[config.mk]
export PLATFORM = asap7
export DESIGN_NAME = pipe_hazard_ctrl_flat
export DESIGN_NICKNAME = d
export VERILOG_FILES = /design/src/rtl/pipe_hazard_ctrl_if.sv /design/src/rtl/pipe_hazard_ctrl.sv /design/src/flat_wrapper.sv
export SDC_FILE = /design/constraint.sdc
export NUM_CORES = 1
export LEC_CHECK = 0
export ABC_AREA = 0
export BUFFER_PORTS_ARGS = -buffer_cell BUFx2_ASAP7_75t_R
export CAP_MARGIN = 25
export CELL_PAD_IN_SITES_DETAIL_PLACEMENT = 2
export CELL_PAD_IN_SITES_GLOBAL_PLACEMENT = 2
export CORE_MARGIN = 1
export CORE_UTILIZATION = 36
export CORNER = TC
export CTS_BUF_LIST = BUFx16f_ASAP7_75t_R
export DETAILED_ROUTE_END_ITERATION = 10
export PLACE_DENSITY = 0.9
export SYNTH_ARGS = -nofsm -noshare
export SYNTH_HDL_FRONTEND = slang
export SYNTH_SLANG_ARGS = --single-unit
[constraint.sdc]
# times in ps, capacitances in fF
create_clock -name clk -period 985 [get_ports clk]
set_clock_uncertainty 15 [all_clocks]
set_input_delay 295.5 -clock clk [delete_from_list [all_inputs] [get_ports clk]]
set_output_delay 295.5 -clock clk [all_outputs]
set_load 5 [all_outputs]
[src/rtl/pipe_hazard_ctrl_if.sv]
// Decode/execute/writeback sideband bundle for the pipeline sequencing controller.
// Latency: n/a (wires only).
// Backpressure: carries the stall vector itself; no handshake of its own.
//
// Ports (master = pipeline side, slave = pipe_hazard_ctrl):
//   decode : id_valid, id_reg1_read/addr, id_reg2_read/addr, id_wreg, id_wd
//   execute: ex_stallreq, branch_flush
//   wb     : wb_wreg, wb_wd
//   control: stall[5:0] (PC,IF,ID,EX,MEM,WB), flush, issue
//   status : busy_o, stall_cycles, timeout_err, state (RUN/HAZ/EXW/FLUSH)
interface pipe_hazard_ctrl_if #(
    parameter int REG_NUM = 16,
    parameter int ADDR_W  = 4,
    parameter int CNT_W   = 16
);
    logic              id_valid;
    logic              id_reg1_read;
    logic [ADDR_W-1:0] id_reg1_addr;
    logic              id_reg2_read;
    logic [ADDR_W-1:0] id_reg2_addr;
    logic              id_wreg;
    logic [ADDR_W-1:0] id_wd;
    logic              ex_stallreq;
    logic              branch_flush;
    logic              wb_wreg;
    logic [ADDR_W-1:0] wb_wd;

    logic [5:0]         stall;
    logic               flush;
    logic               issue;
    logic [REG_NUM-1:0] busy_o;
    logic [CNT_W-1:0]   stall_cycles;
    logic               timeout_err;
    logic [1:0]         state;

    modport master (
        output id_valid, id_reg1_read, id_reg1_addr, id_reg2_read, id_reg2_addr,
               id_wreg, id_wd, ex_stallreq, branch_flush, wb_wreg, wb_wd,
        input  stall, flush, issue, busy_o, stall_cycles, timeout_err, state
    );

    modport slave (
        input  id_valid, id_reg1_read, id_reg1_addr, id_reg2_read, id_reg2_addr,
               id_wreg, id_wd, ex_stallreq, branch_flush, wb_wreg, wb_wd,
        output stall, flush, issue, busy_o, stall_cycles, timeout_err, state
    );
endinterface

[src/rtl/pipe_hazard_ctrl.sv]
// Pipeline sequencing controller: register scoreboard + RAW/WAW hazard detect, stall/flush merge, stall watchdog.
// Latency: stall/flush/issue are combinational in the same cycle; scoreboard and counters update on the rising edge.
// Backpressure: ex_stallreq holds PC..EX, a hazard holds PC..ID (bubble into EX); a flush deferred by ex_stallreq is replayed once it drops.
//
// Ports: clk (rising edge), rst (async, active low), bus (pipe_hazard_ctrl_if.slave, see interface header).
module pipe_hazard_ctrl #(
    parameter int REG_NUM     = 16,
    parameter int ADDR_W      = 4,
    parameter int CNT_W       = 16,
    parameter int TIMEOUT_CYC = 255
) (
    input  logic             clk,
    input  logic             rst,
    pipe_hazard_ctrl_if.slave bus
);
    localparam int                WD_W   = $clog2(TIMEOUT_CYC + 1);
    localparam logic [WD_W-1:0]   TO_MAX = WD_W'(TIMEOUT_CYC);

    typedef enum logic [1:0] {
        ST_RUN   = 2'd0,
        ST_HAZ   = 2'd1,
        ST_EXW   = 2'd2,
        ST_FLUSH = 2'd3
    } state_t;

    state_t             r_state;
    logic [REG_NUM-1:0] r_busy;
    logic               r_flush_pend;
    logic [CNT_W-1:0]   r_stall_cycles;
    logic [WD_W-1:0]    r_consec;
    logic               r_timeout;

    logic [REG_NUM-1:0] w_wb_clr;
    logic [REG_NUM-1:0] w_id_set;
    logic [REG_NUM-1:0] w_busy_eff;
    logic               w_haz;
    logic               w_flush_req;
    logic [5:0]         w_stall;
    logic               w_flush;
    logic               w_issue;
    state_t             w_state_nxt;

    always_comb begin
        w_wb_clr = '0;
        if (bus.wb_wreg) w_wb_clr[bus.wb_wd] = 1'b1;
    end

    always_comb begin
        w_id_set = '0;
        if (w_issue && bus.id_wreg) w_id_set[bus.id_wd] = 1'b1;
    end

    // A same-cycle writeback releases its register before the hazard check,
    // so a dependent instruction issues without an extra bubble.
    assign w_busy_eff  = r_busy & ~w_wb_clr;
    assign w_haz       = bus.id_valid &
                         ((bus.id_reg1_read & w_busy_eff[bus.id_reg1_addr]) |
                          (bus.id_reg2_read & w_busy_eff[bus.id_reg2_addr]) |
                          (bus.id_wreg      & w_busy_eff[bus.id_wd]));
    assign w_flush_req = bus.branch_flush | r_flush_pend;

    always_comb begin
        w_stall = '0;
        w_flush = 1'b0;
        w_issue = 1'b0;
        if (rst) begin
            if (bus.ex_stallreq) begin
                w_stall = 6'b001111;
            end else if (w_flush_req) begin
                w_flush = 1'b1;
            end else if (w_haz) begin
                w_stall = 6'b000111;
            end else begin
                w_issue = bus.id_valid;
            end
        end
    end

    always_comb begin
        if (bus.ex_stallreq)  w_state_nxt = ST_EXW;
        else if (w_flush)     w_state_nxt = ST_FLUSH;
        else if (w_haz)       w_state_nxt = ST_HAZ;
        else                  w_state_nxt = ST_RUN;
    end

    always_ff @(posedge clk or negedge rst) begin
        if (!rst) begin
            r_state        <= ST_RUN;
            r_busy         <= '0;
            r_flush_pend   <= 1'b0;
            r_stall_cycles <= '0;
            r_consec       <= '0;
            r_timeout      <= 1'b0;
        end else begin
            r_state <= w_state_nxt;

            // Set is OR-ed after the clear so a same-register issue wins.
            r_busy <= (r_busy & ~w_wb_clr) | w_id_set;

            // A branch that lands under ex_stallreq is remembered and
            // delivered on the first non-stalled cycle.
            if (w_flush)
                r_flush_pend <= 1'b0;
            else if (bus.branch_flush && bus.ex_stallreq)
                r_flush_pend <= 1'b1;

            if (w_stall != '0) begin
                if (r_stall_cycles != '1) r_stall_cycles <= r_stall_cycles + 1'b1;
                if (r_consec != TO_MAX)   r_consec       <= r_consec + 1'b1;
                if (r_consec == TO_MAX - 1'b1) r_timeout <= 1'b1;
            end else begin
                r_consec <= '0;
            end
        end
    end

    assign bus.stall        = w_stall;
    assign bus.flush        = w_flush;
    assign bus.issue        = w_issue;
    assign bus.busy_o       = r_busy;
    assign bus.stall_cycles = r_stall_cycles;
    assign bus.timeout_err  = r_timeout;
    assign bus.state        = r_state;
endmodule

[src/flat_wrapper.sv]
// flat-port wrapper written by rule: the top's interface ports become plain ports
module pipe_hazard_ctrl_flat 
#(
    parameter int REG_NUM     = 16,
    parameter int ADDR_W      = 4,
    parameter int CNT_W       = 16,
    parameter int TIMEOUT_CYC = 255
)
  (clk, rst, bus_id_valid, bus_id_reg1_read, bus_id_reg1_addr, bus_id_reg2_read, bus_id_reg2_addr, bus_id_wreg, bus_id_wd, bus_ex_stallreq, bus_branch_flush, bus_wb_wreg, bus_wb_wd, bus_stall, bus_flush, bus_issue, bus_busy_o, bus_stall_cycles, bus_timeout_err, bus_state);
  pipe_hazard_ctrl_if #(.REG_NUM(REG_NUM), .ADDR_W(ADDR_W), .CNT_W(CNT_W)) bus_i ();
  input  logic clk;
  input  logic rst;
  input wire logic [$bits(bus_i.id_valid)-1:0] bus_id_valid;
  input wire logic [$bits(bus_i.id_reg1_read)-1:0] bus_id_reg1_read;
  input wire logic [$bits(bus_i.id_reg1_addr)-1:0] bus_id_reg1_addr;
  input wire logic [$bits(bus_i.id_reg2_read)-1:0] bus_id_reg2_read;
  input wire logic [$bits(bus_i.id_reg2_addr)-1:0] bus_id_reg2_addr;
  input wire logic [$bits(bus_i.id_wreg)-1:0] bus_id_wreg;
  input wire logic [$bits(bus_i.id_wd)-1:0] bus_id_wd;
  input wire logic [$bits(bus_i.ex_stallreq)-1:0] bus_ex_stallreq;
  input wire logic [$bits(bus_i.branch_flush)-1:0] bus_branch_flush;
  input wire logic [$bits(bus_i.wb_wreg)-1:0] bus_wb_wreg;
  input wire logic [$bits(bus_i.wb_wd)-1:0] bus_wb_wd;
  output wire logic [$bits(bus_i.stall)-1:0] bus_stall;
  output wire logic [$bits(bus_i.flush)-1:0] bus_flush;
  output wire logic [$bits(bus_i.issue)-1:0] bus_issue;
  output wire logic [$bits(bus_i.busy_o)-1:0] bus_busy_o;
  output wire logic [$bits(bus_i.stall_cycles)-1:0] bus_stall_cycles;
  output wire logic [$bits(bus_i.timeout_err)-1:0] bus_timeout_err;
  output wire logic [$bits(bus_i.state)-1:0] bus_state;
  assign bus_i.id_valid = bus_id_valid;
  assign bus_i.id_reg1_read = bus_id_reg1_read;
  assign bus_i.id_reg1_addr = bus_id_reg1_addr;
  assign bus_i.id_reg2_read = bus_id_reg2_read;
  assign bus_i.id_reg2_addr = bus_id_reg2_addr;
  assign bus_i.id_wreg = bus_id_wreg;
  assign bus_i.id_wd = bus_id_wd;
  assign bus_i.ex_stallreq = bus_ex_stallreq;
  assign bus_i.branch_flush = bus_branch_flush;
  assign bus_i.wb_wreg = bus_wb_wreg;
  assign bus_i.wb_wd = bus_wb_wd;
  assign bus_stall = bus_i.stall;
  assign bus_flush = bus_i.flush;
  assign bus_issue = bus_i.issue;
  assign bus_busy_o = bus_i.busy_o;
  assign bus_stall_cycles = bus_i.stall_cycles;
  assign bus_timeout_err = bus_i.timeout_err;
  assign bus_state = bus_i.state;
  pipe_hazard_ctrl #(.REG_NUM(REG_NUM), .ADDR_W(ADDR_W), .CNT_W(CNT_W), .TIMEOUT_CYC(TIMEOUT_CYC)) u_core (.clk(clk), .rst(rst), .bus(bus_i));
endmodule
* After elaboration in Yosys (flattened, before gate mapping)
Cells that the tools add are included.
** Cells by class
- $add $sub $neg :: 2
- Multiply operators :: 0
- Divide/modulo/power cells :: 0
- Order comparisons :: 6
- Equality and inequality tests :: 4
- Shift-type cells :: 0
- Muxes and demuxes :: 30
- Bitwise logic cells :: 10
- Reduce and logical (&&, ||, !) cells :: 8
** Operator list (count)
- 2-to-1 mux 16 bit :: 2
- less-than comparator 4 x 5 -> 1 bit, second input constant :: 4
- 2-to-1 mux 6 bit :: 3
- adder 16 x 1 -> 16 bit, second input constant :: 1
- bitwise AND 16 bit :: 1
- 2-to-1 mux 8 bit :: 2
- != test 16 bit, second input constant :: 1
- inverter 16 bit :: 1
- OR 16 bit :: 1
- 2-to-1 mux 1 bit :: 15
- binary-select mux 1 bit (select 4 bit) :: 3
- adder 8 x 1 -> 8 bit, second input constant :: 1
- demux 1 bit (select 4 bit) :: 2
- == test 8 bit, second input constant :: 1
- >= comparator 4 x 1 -> 1 bit, second input constant :: 2
- != test 8 bit, second input constant :: 1
- nonzero test 6 bit :: 1
- bitwise AND 1 bit :: 4
- logical AND 1 bit :: 4
- 2-to-1 mux 2 bit :: 2
- AND reduction 2 bit :: 2
- 2-to-1 mux 3 bit :: 1
- OR 1 bit :: 3
- != test 2 bit, second input constant :: 1
- nonzero test 2 bit :: 1
** Storage, ports and cells
- Register bits after elaboration :: 44
- Bits in latches :: 0
- RAM bits :: 0
- Memory bits (read-only) :: 0
- Input port bits :: 25
- Word-level logic and storage cells :: 66
- Memories kept :: 0

* Depth between registers and ports, before layout
Gate-level depths: netlist (run 1).
- Depth in word-level cells :: 20
- Depth in mapped cells :: 10
- Depth with buffers taken out :: 8

* Worst setup path after synthesis (run 1)
Ideal clock, no wire load.
- Kind :: input to output
- Start :: input bus_wb_wd[0]
- End :: output bus_stall[1]
- Arrival time :: 612.6 ps
- Slack :: 61.9 ps
- Cell stages on the path :: 10
- Path buffers :: 4
- Path through :: BUFx3 -> NAND2x2 -> OR4x1 -> AO32x1 -> AO32x1 -> AO221x1 -> OA31x2 -> BUFx3 -> BUFx3 -> BUFx2
** Between the ends
- Longest elaborated chain between the ends :: 17
** Ends and longest elaborated chain
- start, declared :: line flat_wrapper.sv:23 : input wire logic [$bits(bus_i.wb_wd)-1:0] bus_wb_wd;
- less-than comparator 4 x 5 -> 1 bit (implied by the code) or >= comparator 4 x 1 -> 1 bit (tied branches) :: line pipe_hazard_ctrl.sv:45 : if (bus.wb_wreg) w_wb_clr[bus.wb_wd] = 1'b1;
- logical AND 1 bit (implied by the code) :: line pipe_hazard_ctrl.sv:45
- 2-to-1 mux 1 bit (implied by the code) :: line pipe_hazard_ctrl.sv:45
- demux 1 bit (select 4 bit) * :: line pipe_hazard_ctrl.sv:45
- 2-to-1 mux 16 bit * :: line pipe_hazard_ctrl.sv:45
- inverter 16 bit * :: line pipe_hazard_ctrl.sv:55 : assign w_busy_eff = r_busy & ~w_wb_clr;
- bitwise AND 16 bit * :: line pipe_hazard_ctrl.sv:55
- binary-select mux 1 bit (select 4 bit) (on tied branches) :: line pipe_hazard_ctrl.sv:57, pipe_hazard_ctrl.sv:58
- 2-to-1 mux 1 bit (on tied branches) :: line pipe_hazard_ctrl.sv:57, pipe_hazard_ctrl.sv:58
- bitwise AND 1 bit (on tied branches) :: line pipe_hazard_ctrl.sv:57, pipe_hazard_ctrl.sv:58
- OR 1 bit :: line pipe_hazard_ctrl.sv:57 : ((bus.id_reg1_read & w_busy_eff[bus.id_reg1_addr]) |
- OR 1 bit * :: line pipe_hazard_ctrl.sv:58 : (bus.id_reg2_read & w_busy_eff[bus.id_reg2_addr]) |
- bitwise AND 1 bit * :: line pipe_hazard_ctrl.sv:56 : assign w_haz = bus.id_valid &
- 2-to-1 mux 3 bit * :: line pipe_hazard_ctrl.sv:71 : end else if (w_haz) begin
- 2-to-1 mux 6 bit * :: line pipe_hazard_ctrl.sv:69 : end else if (w_flush_req) begin
- 2-to-1 mux 6 bit * :: line pipe_hazard_ctrl.sv:67 : if (bus.ex_stallreq) begin
- 2-to-1 mux 6 bit * :: line pipe_hazard_ctrl.sv:66 : if (rst) begin
- end, declared :: line flat_wrapper.sv:24 : output wire logic [$bits(bus_i.stall)-1:0] bus_stall;
Mark *: on every way between the ends. The rest lies on a longest branch, timed or not. The select of a mux whose other input is x is not followed.

* Final worst setup path (run 1)
- Start :: input bus_wb_wd[1]
- End :: output bus_issue
** Between the ends
- Longest elaborated chain between the ends :: 17
** Ends and longest elaborated chain
- less-than comparator 4 x 5 -> 1 bit (implied by the code) or >= comparator 4 x 1 -> 1 bit (tied branches) :: line pipe_hazard_ctrl.sv:45
- logical AND 1 bit (implied by the code) :: line pipe_hazard_ctrl.sv:45
- 2-to-1 mux 1 bit (implied by the code) :: line pipe_hazard_ctrl.sv:45
- demux 1 bit (select 4 bit) * :: line pipe_hazard_ctrl.sv:45
- 2-to-1 mux 16 bit * :: line pipe_hazard_ctrl.sv:45
- inverter 16 bit * :: line pipe_hazard_ctrl.sv:55
- bitwise AND 16 bit * :: line pipe_hazard_ctrl.sv:55
- binary-select mux 1 bit (select 4 bit) (on tied branches) :: line pipe_hazard_ctrl.sv:57, pipe_hazard_ctrl.sv:58
- 2-to-1 mux 1 bit (on tied branches) :: line pipe_hazard_ctrl.sv:57, pipe_hazard_ctrl.sv:58
- bitwise AND 1 bit (on tied branches) :: line pipe_hazard_ctrl.sv:57, pipe_hazard_ctrl.sv:58
- OR 1 bit :: line pipe_hazard_ctrl.sv:57
- OR 1 bit * :: line pipe_hazard_ctrl.sv:58
- bitwise AND 1 bit * :: line pipe_hazard_ctrl.sv:56
- 2-to-1 mux 1 bit * :: line pipe_hazard_ctrl.sv:71
- 2-to-1 mux 1 bit * :: line pipe_hazard_ctrl.sv:69
- 2-to-1 mux 1 bit * :: line pipe_hazard_ctrl.sv:67
- 2-to-1 mux 1 bit * :: line pipe_hazard_ctrl.sv:66
- end, declared :: line flat_wrapper.sv:26 : output wire logic [$bits(bus_i.issue)-1:0] bus_issue;
Marks and branches as above.

==> summary.md, run 1 <==
| Metric | Value |
|---|---|
| Int Pwr | `106 µW` |
| Core area | `123 µm²` |
| Latest clock arrival within the worst-skew pair | `41 ps` |
| Most frequent cells in the layout | `65 x BUFx2, 57 x INVx1, 44 x DFFASRHQNx1, 44 x TIEHIx1, 29 x NOR2x1` |
| Dpl cell area | `52.7 µm²` |
| Comb power frac | `33.0%` |
| PostCTS Resize Cnt | `0` |
| GR Overflow Total | `0` |
| Root buf cell | `BUFx16f` |
| Sw power | `64.3 µW` |
| Layout cell share with drive strength beyond 1 | `27.7%` |
| Worst Setup Slack, final | `69.2 ps` |
| Routed len/inst | `2.29 µm` |
| Area leader, netlist | `DFFASRHQNx1` |
| Sequential area share after synthesis | `37.2%` |
| GR Util M4 | `2.27%` |
| GP Congestion | `0.550` |
| Yosys cell types | `36` |
| WP data required | `675 ps` |
| Total GRT Usage | `8.53%` |
| CP Max Fanout | `12` |
| Layout area overhead | `21.5%` |
| Critical Path, Cell by Cell | `BUFx2 > INVx1 > OR5x1 > AO32x1 > AO32x1 > AO221x1 > NOR3x1 > AND2x2 > BUFx2` |
| # setup viols final | `0` |
| Total CTS buffers | `5` |
| Max cap viols | `0` |
| Top cell family by delay on the critical path | `simple AND/OR/NAND/NOR gates` |
| Dpl ws | `73.2 ps` |
| Slew @ Worst Pin | `146 ps` |
| Die area | `173 µm²` |
| Busiest grt layer | `M2` |
| Worst slew margin | `54.4%` |
| Post-CTS setup buffers | `0` |
| Util after Layout | `44.2%` |
| Final Hold Vio Count | `0` |
| DRC Markers | `0` |
| I/O pin count | `68` |
| Crit-path max cell delay | `59 ps` |
| # hold bufs at CTS | `0` |
| Clock power frac | `33.3%` |
| Overall power | `170 µW` |
| H-tree depth | `2` |
| Worst endpoint data arrival time | `605 ps` |
| Cell Rows | `41` |
| DRC marker count from the first detailed-route iteration | `96` |
| Post-layout minimum cycle time | `916 ps` |
| IO buf count | `65` |
| Global Route M3 Usage | `17.7%` |
| Final instance area | `54.5 µm²` |
| Reg clk slew, reported paths | `10 ps` |
| DR vias/cell | `6.93` |
| Crit path max-delay cell type | `OR5x1` |
| CP Launch Type | `input pin` |
| Status | `completed` |
| Number of global-route vias before repair | `3559` |
| DIE WIDTH | `13.2 µm` |
| Netlist Area Pre-Place | `44.8 µm²` |
| Seq cells post-synth | `44` |
| YS warnings | `1` |
| Worst setup path class | `in2out` |
| Via count | `3646` |
| Diode count | `0` |
| Clock sink count | `44` |
| Commonest non-fill, non-tap cell in the layout | `BUFx2` |
| Initial Util | `36.4%` |
| Pins Over Slew Limit | `0` |
| Fmax | `1.09 GHz` |
| NumNets Final | `468` |
| Critical path endpoint category | `primary output` |
| Net Sw Frac | `37.8%` |
| Post-synthesis average cell area | `0.131 µm²` |
| Global-route wire length before repair | `1930 µm` |
| Die Height | `13.2 µm` |
| Post-route ant nets | `0` |
| CTS max path bufs | `2` |
| Final WL | `1200 µm` |
| Fin Setup TNS | `0 ps` |
| Post-Synthesis Cells | `342` |
| Cell Pwr Density | `3120 nW/µm²` |
| Static Leakage | `39.2 nW` |
| Buf+Inv Stages, Crit Path | `3` |
| Yosys top cell area share | `37.2%` |
| TritonCTS clock tree | `built` |
| Dpl hpwl | `957 µm` |
| Final worst-path cycle share | `93.0%` |
| 1st-pass router iterations | `4` |
| Min-delay worst type | `reg2reg` |
| RSZ-0062 raised after global routing | `no` |
| Max IR drop VDD | `1630 µV` |
| GR Util M2 | `20.1%` |
| Seq pwr share | `33.7%` |
| Largest net degree at the start of global routing | `31` |
| Synth area leaders | `DFFASRHQNx1 37%, AO221x1 6.8%, NOR2x1 5.7%, INVx1 5.5%, AND2x2 4.3%` |
cells in the mapped netlist (all sizes together):
| master | instances |
|---|---|
| AND2 | 22 |
| AND3 | 22 |
| AND4 | 15 |
| AND5 | 3 |
| AO21 | 11 |
| AO211 | 1 |
| AO22 | 2 |
| AO221 | 21 |
| AO32 | 12 |
| AOI21 | 3 |
| BUF | 17 |
| DFFASRHQN | 44 |
| INV | 56 |
| NAND2 | 18 |
| NAND3 | 2 |
| NOR2 | 29 |
| NOR3 | 2 |
| OA21 | 4 |
| OA211 | 2 |
| OA22 | 1 |
| OA31 | 4 |
| OAI21 | 2 |
| OAI22 | 1 |
| OR2 | 8 |
| OR3 | 10 |
| OR4 | 10 |
| OR5 | 5 |
| TIEHI | 1 |
| TIELO | 1 |
| XNOR2 | 11 |
| XOR2 | 2 |
kinds of logic after synthesis:
| logic type | count (synthesis) | synth area share [%] |
|---|---|---|
| compound gates | 64 | 18.5 |
| other cells | 2 | 0.195 |
| buf+inv | 73 | 8.49 |
| xor+xnor | 13 | 4.91 |
| flops | 44 | 37.2 |
| simple gates | 146 | 30.6 |
power groups by stage:
stage	combinational [mW]	clock (mW)	sequential, mW
after CTS	0.0563	0.0574	0.0574
final	0.0560	0.0566	0.0573
after detailed placement	0.0561	0	0.0582
after floorplan	0.0412	0	0.0570
after global routing	0.0587	0.0591	0.0581
after global placement	0.0550	0	0.0578
layer usage:
layer / routed length [µm] / vias up
M7: 0 / -
M6: 0 / 0
M3: 618 / 194
M4: 82 / 28
M1: - / 1345
M5: 21 / 0
M2: 482 / 2079
cell type report:
type | instances | area [µm²]
fillers | 795 | 68.7
tie cells | 46 | 2.01
inverters | 56 | 2.45
clock inverters | 3 | 0.175
clock buffers | 5 | 1.60
multi-input cells | 223 | 24.2
repair buffers | 67 | 4.91
well taps | 82 | 2.39
flip-flops and latches | 44 | 16.7
path summary, 6_finish.rpt:
path / to / cells after the start / start / slack, ps
hold / removal: u_core.bus.stall_cycles[10]$_DFFE_PN0P_ / 1 / u_core.bus.stall_cycles[10]$_DFFE_PN0P_ / 47
min in group asynchronous: u_core.bus.stall_cycles[12]$_DFFE_PN0P_ / 1 / rst / 262
max in group asynchronous: u_core.bus.stall_cycles[3]$_DFFE_PN0P_ / 2 / rst / 603
setup reg to reg: u_core.bus.stall_cycles[13]$_DFFE_PN0P_ / 8 / u_core.bus.stall_cycles[1]$_DFFE_PN0P_ / 521
hold reg to reg: u_core.bus.stall_cycles[10]$_DFFE_PN0P_ / 1 / u_core.bus.stall_cycles[10]$_DFFE_PN0P_ / 47
setup / recovery: bus_issue / 9 / bus_wb_wd[1] / 69
per-stage QoR:
stage / hold WS (ps) / instances
2_1_floorplan: 44.6 / 386
3_3_place_gp: 46.6 / 518
3_5_place_dp: 47.4 / 518
4_1_cts: 47.2 / 526
5_1_grt: 49.6 / 526
6_report: 46.9 / 526
sequential cells by signal (all words and copies together) (netlist names):
name,flops
u_core.bus.stall_cycles,16
u_core.bus.timeout_err,1
u_core.r_flush_pend,1
u_core.r_consec,8
u_core.bus.state,2
u_core.bus.busy_o,16
Power figures use the tool's default switching activity.
==> inputs of run 2 (changes only) <==
--- a/config.mk
+++ b/config.mk
@@ -16,6 +16,7 @@
 export CTS_BUF_LIST = BUFx16f_ASAP7_75t_R
 export DETAILED_ROUTE_END_ITERATION = 10
 export PLACE_DENSITY = 0.9
+export REMOVE_ABC_BUFFERS = 1
 export SYNTH_ARGS = -nofsm -noshare
 export SYNTH_HDL_FRONTEND = slang
 export SYNTH_SLANG_ARGS = --single-unit
==> summary.md, run 2 (synthesized netlist as in run 1, its figures left out) <==
| Metric | Value |
|---|---|
| GR Overflow Total | `0` |
| Final instance area | `54.5 µm²` |
| DRC marker count from the first detailed-route iteration | `80` |
| # hold bufs at CTS | `0` |
| Pins Over Slew Limit | `0` |
| DRC Markers | `0` |
| M2 WL | `427 µm` |
| Worst setup path class | `in2out` |
| FF-to-FF End | `u_core.bus.stall_cycles[13]$_DFFE_PN0P_` |
| Final worst-path cycle share | `92.6%` |
| Commonest non-fill, non-tap cell in the layout | `BUFx2` |
| Number of global-route vias before repair | `3612` |
| Largest net degree at the start of global routing | `46` |
| Worst endpoint data arrival time | `601 ps` |
| Final Hold Vio Count | `0` |
| DR vias/cell | `7.07` |
| Max cap viols | `0` |
| Post-CTS setup buffers | `0` |
| Root buf cell | `BUFx16f` |
| Filler cells | `825` |
| Most frequent cells in the layout | `65 x BUFx2, 57 x INVx1, 44 x DFFASRHQNx1, 44 x TIEHIx1, 29 x NOR2x1` |
| Core area | `123 µm²` |
| Max IR drop VDD | `2150 µV` |
| Slew @ Worst Pin | `141 ps` |
| Static Leakage | `39.2 nW` |
| Fmax | `1.10 GHz` |
| Final WL | `1200 µm` |
| Routed wl M4 | `101 µm` |
| CTS max path bufs | `2` |
| CP Launch Type | `input pin` |
| Via count | `3721` |
| Latest clock arrival within the worst-skew pair | `41 ps` |
| Fin Setup TNS | `0 ps` |
| TritonCTS clock tree | `built` |
| Layout area overhead | `21.5%` |
| GP Congestion | `0.553` |
| RSZ-0062 raised after global routing | `no` |
| NumNets Final | `468` |
| H-tree depth | `2` |
| Cell Pwr Density | `3120 nW/µm²` |
| # setup viols final | `0` |
| Setup slack, reg-to-reg | `525 ps` |
| IO buf count | `65` |
| Critical path endpoint category | `primary output` |
| Dpl hpwl | `956 µm` |
| I/O pin count | `68` |
| Total CTS buffers | `5` |
| Min-delay worst type | `reg2reg` |
| M3 wire length | `647 µm` |
| Setup crit start | `bus_wb_wd[1]` |
| PostCTS Resize Cnt | `0` |
| Reg2Reg Depth | `8` |
| Global-route wire length before repair | `1890 µm` |
| Die Height | `13.2 µm` |
| Total GRT Usage | `8.50%` |
| Dpl cell area | `52.7 µm²` |
| Layout cell share with drive strength beyond 1 | `27.7%` |
| Post-route ant nets | `0` |
| Post-layout minimum cycle time | `912 ps` |
| Worst slew margin | `56.0%` |
| Clock sink count | `44` |
| 1st-pass router iterations | `6` |
| Diode count | `0` |
| CP Max Fanout | `12` |
| DIE WIDTH | `13.2 µm` |
| WP data required | `675 ps` |
| Reg clk slew, reported paths | `11 ps` |
| Status | `completed` |
| Die area | `173 µm²` |
| Critical R2R Launch | `u_core.bus.stall_cycles[3]$_DFFE_PN0P_` |
| Initial Util | `36.4%` |
| Routed len/inst | `2.28 µm` |
| Worst setup path endpoint | `bus_issue` |
| Cell Rows | `41` |
==> run 2: critical path: stages <==
cell	delay [ps]
BUFx2	31
INVx1	27
OR5x1	58
AO32x1	35
AO32x1	31
AO221x1	36
NOR3x1	32
AND2x2	26
BUFx2	27
==> run 2: where the power goes <==
group | total, mW | switching (mW) | internal (mW)
Combinational | 0.0557 | 0.0350 | 0.0207
Sequential | 0.0574 | 0.00840 | 0.0490
Clock | 0.0565 | 0.0207 | 0.0359
Total | 0.170 | 0.0641 | 0.106
==> run 2: worst min path at each step <==
stage / from / end / slack [ps] / depth (start not counted)
global placement: u_core.bus.stall_cycles[10]$_DFFE_PN0P_ / u_core.bus.stall_cycles[10]$_DFFE_PN0P_ / 47 / 1
detailed placement: u_core.r_flush_pend$_DFFE_PN0P_ / u_core.r_flush_pend$_DFFE_PN0P_ / 48 / 1
CTS: u_core.bus.stall_cycles[10]$_DFFE_PN0P_ / u_core.bus.stall_cycles[10]$_DFFE_PN0P_ / 48 / 1
floorplan: u_core.bus.stall_cycles[15]$_DFFE_PN0P_ / u_core.bus.stall_cycles[15]$_DFFE_PN0P_ / 45 / 1
global route: u_core.r_flush_pend$_DFFE_PN0P_ / u_core.r_flush_pend$_DFFE_PN0P_ / 50 / 1
finish: u_core.bus.stall_cycles[10]$_DFFE_PN0P_ / u_core.bus.stall_cycles[10]$_DFFE_PN0P_ / 48 / 1
==> run 2: layer usage <==
| metal | vias up | part of all wire (%) | track usage, % |
|---|---|---|---|
| M6 | 0 | 0 | 0 |
| M7 | - | 0 | 0 |
| M1 | 1345 | - | - |
| M2 | 2124 | 36 | 17.8 |
| M3 | 217 | 54 | 18.6 |
| M5 | 0 | 1.9 | 1.95 |
| M4 | 35 | 8.4 | 2.77 |
==> run 2: area by class of cell <==
class,instances,area [µm²],area share (%)
Sequential cell,44,16.7,30.6
Tie cell,46,2.01,3.69
Clock inverter,3,0.175,0.321
Clock buffer,5,1.60,2.94
Multi-Input combinational cell,223,24.2,44.5
Tap cell,82,2.39,4.39
Timing Repair Buffer,67,4.91,9.02
Inverter,56,2.45,4.50
==> run 2: metrics by stage <==
stage / util [%] / power (mW) / hold slack (ps) / worst slack, ps / std cells
floorplan: - / 0.0956 / 44.6 / 130 / 369
finish: 44.2 / 0.170 / 48.1 / 73.3 / 526
CTS: 44.2 / 0.171 / 48.1 / 75.3 / 526
global route: 44.2 / 0.176 / 49.8 / 66.3 / 526
detailed placement: 42.8 / 0.114 / 47.7 / 76.5 / 518
global placement: 42.8 / 0.113 / 47.0 / 79.3 / 518
==> inputs of run 3 (changes only) <==
--- a/config.mk
+++ b/config.mk
@@ -6,16 +6,17 @@
 export NUM_CORES = 1
 export LEC_CHECK = 0
 export ABC_AREA = 0
-export BUFFER_PORTS_ARGS = -buffer_cell BUFx2_ASAP7_75t_R
 export CAP_MARGIN = 25
 export CELL_PAD_IN_SITES_DETAIL_PLACEMENT = 2
 export CELL_PAD_IN_SITES_GLOBAL_PLACEMENT = 2
 export CORE_MARGIN = 1
-export CORE_UTILIZATION = 36
+export CORE_UTILIZATION = 40
 export CORNER = TC
-export CTS_BUF_LIST = BUFx16f_ASAP7_75t_R
+export CTS_BUF_LIST = BUFx4_ASAP7_75t_R
 export DETAILED_ROUTE_END_ITERATION = 10
-export PLACE_DENSITY = 0.9
+export DONT_BUFFER_PORTS = 1
+export MAX_ROUTING_LAYER = M5
+export PLACE_DENSITY = 0.89
 export REMOVE_ABC_BUFFERS = 1
 export SYNTH_ARGS = -nofsm -noshare
 export SYNTH_HDL_FRONTEND = slang
==> summary.md, run 3 (synthesized netlist as in run 1, its figures left out) <==
| Metric | Value |
|---|---|
| Core area | `108 µm²` |
| Final WL | `1140 µm` |
| TritonCTS clock tree | `built` |
| DIE WIDTH | `12.6 µm` |
| # hold bufs at CTS | `0` |
| Initial Util | `41.5%` |
| Die Height | `12.6 µm` |
| Critical path endpoint category | `primary output` |
| Worst slew margin | `68.7%` |
| Layout area overhead | `8.07%` |
| # setup viols final | `0` |
| Min-delay worst type | `reg2reg` |
| Final worst-path cycle share | `87.7%` |
| Dpl cell area | `47.7 µm²` |
| Worst endpoint data arrival time | `553 ps` |
| Post-CTS setup buffers | `0` |
| IO buf count | `0` |
| Routed len/inst | `2.50 µm` |
| Placed insts | `446` |
| Clock sink count | `44` |
| Total GRT Usage | `11.3%` |
| Number of global-route vias before repair | `3176` |
| Setup crit start | `bus_wb_wreg` |
| DRC marker count from the first detailed-route iteration | `100` |
| Util after Layout | `44.8%` |
| Critical Path, Cell by Cell | `INVx1 > OR5x1 > AO32x1 > AO32x1 > AO221x1 > NOR3x1 > AND2x2` |
| Root buf cell | `BUFx4` |
| CP Launch Type | `input pin` |
| Dpl hpwl | `888 µm` |
| Largest net degree at the start of global routing | `49` |
| RSZ-0062 raised after global routing | `no` |
| Reg clk slew, reported paths | `27 ps` |
| Final Non-Filler Cells | `454` |
| Final Hold Vio Count | `0` |
| CP Max Fanout | `8` |
| Max cap viols | `0` |
| Fmax | `1.16 GHz` |
| Most frequent cells in the layout | `56 x INVx1, 44 x DFFASRHQNx1, 44 x TIEHIx1` |
| Crit path max-delay cell type | `OR5x1` |
| Slew @ Worst Pin | `100 ps` |
| Dpl ws | `124 ps` |
| Layout cell share with drive strength beyond 1 | `15.3%` |
| DR vias/cell | `7.31` |
| Die area | `158 µm²` |
| Final instance area | `48.4 µm²` |
| DRC Markers | `0` |
| CTS max path bufs | `2` |
| Total CTS buffers | `5` |
| GP Congestion | `0.631` |
| Post-layout minimum cycle time | `864 ps` |
| I/O pin count | `68` |
| GR Overflow Total | `0` |
| Critical R2R Launch | `u_core.bus.busy_o[10]$_DFF_PN0_` |
| 1st-pass router iterations | `4` |
| Diode count | `0` |
| Cell Rows | `38` |
| Worst Setup Slack, final | `121 ps` |
| Via count | `3319` |
| Global-route wire length before repair | `1780 µm` |
| Min-delay src | `u_core.bus.stall_cycles[10]$_DFFE_PN0P_` |
| WP data required | `675 ps` |
| Crit-path most repeated cell | `AO32x1` |
| Commonest non-fill, non-tap cell in the layout | `INVx1` |
| Cell Pwr Density | `2640 nW/µm²` |
| Static Leakage | `31.0 nW` |
| H-tree depth | `2` |
| Post-route ant nets | `0` |
| Status | `completed` |
| PostCTS Resize Cnt | `0` |
| Crit-path max cell delay | `62 ps` |
| Pins Over Slew Limit | `0` |
| Fin Setup TNS | `0 ps` |
| Worst setup path class | `in2out` |
| Max IR drop VDD | `1730 µV` |
| NumNets Final | `402` |
| Filler cells | `695` |
| Latest clock arrival within the worst-skew pair | `58 ps` |
[run 3: cell count changes in the layout (fill, tap and decap cells not counted), sizes merged]
cell,before,now
BUF,72,6
[run 3: power breakdown]
group / total [mW] / switching [mW] / internal (mW)
combinational: 0.0422 / 0.0287 / 0.0135
sequential: 0.0568 / 0.00836 / 0.0484
clock: 0.0290 / 0.0184 / 0.0106
[run 3: per-layer routing]
metal / up-vias / GRT usage, % / wire length, µm
M1: 1210 / - / -
M2: 1861 / 18.8 / 410
M3: 203 / 17.4 / 553
M4: 45 / 3.80 / 127
M5: 0 / 2.32 / 44
M6: 0 / - / 0
M7: - / - / 0
[run 3: worst max-delay path, delay by kind of cell]
family / cells / cell delay [ps]
buffers and inverters: 1 / 19
and+or+nand+nor: 3 / 132
AOI/OAI and AO/OA: 3 / 103
[run 3: per-stage QoR]
stage	power, mW	hold slack, ps
6_report	0.128	46.4
5_1_grt	0.133	48.5
4_1_cts	0.129	46.9
3_5_place_dp	0.101	47.6
3_3_place_gp	0.0995	46.4
2_1_floorplan	0.0956	44.6
[run 3: layout make-up]
| type | instances | area, µm² | area share (%) |
|---|---|---|---|
| Clock buffer | 5 | 0.510 | 1.05 |
| Clock inverter | 3 | 0.233 | 0.482 |
| Inverter | 56 | 2.45 | 5.06 |
| Multi-Input combinational cell | 223 | 24.2 | 50.1 |
| Sequential cell | 44 | 16.7 | 34.4 |
| Tap cell | 76 | 2.22 | 4.58 |
| Tie cell | 46 | 2.01 | 4.15 |
| Timing Repair Buffer | 1 | 0.0875 | 0.181 |
[run 3: path summary, 6_finish.rpt]
| kind | endpoint | slack (ps) | depth (start not counted) |
|---|---|---|---|
| max | bus_issue | 121 | 7 |
| min | u_core.bus.stall_cycles[10]$_DFFE_PN0P_ | 46 | 1 |
| min in group asynchronous | u_core.r_consec[2]$_DFFE_PN0P_ | 194 | 0 |
| max in group asynchronous | u_core.bus.busy_o[15]$_DFF_PN0_ | 741 | 0 |
| min reg2reg | u_core.bus.stall_cycles[10]$_DFFE_PN0P_ | 46 | 1 |
| max reg2reg | u_core.bus.stall_cycles[13]$_DFFE_PN0P_ | 504 | 9 |
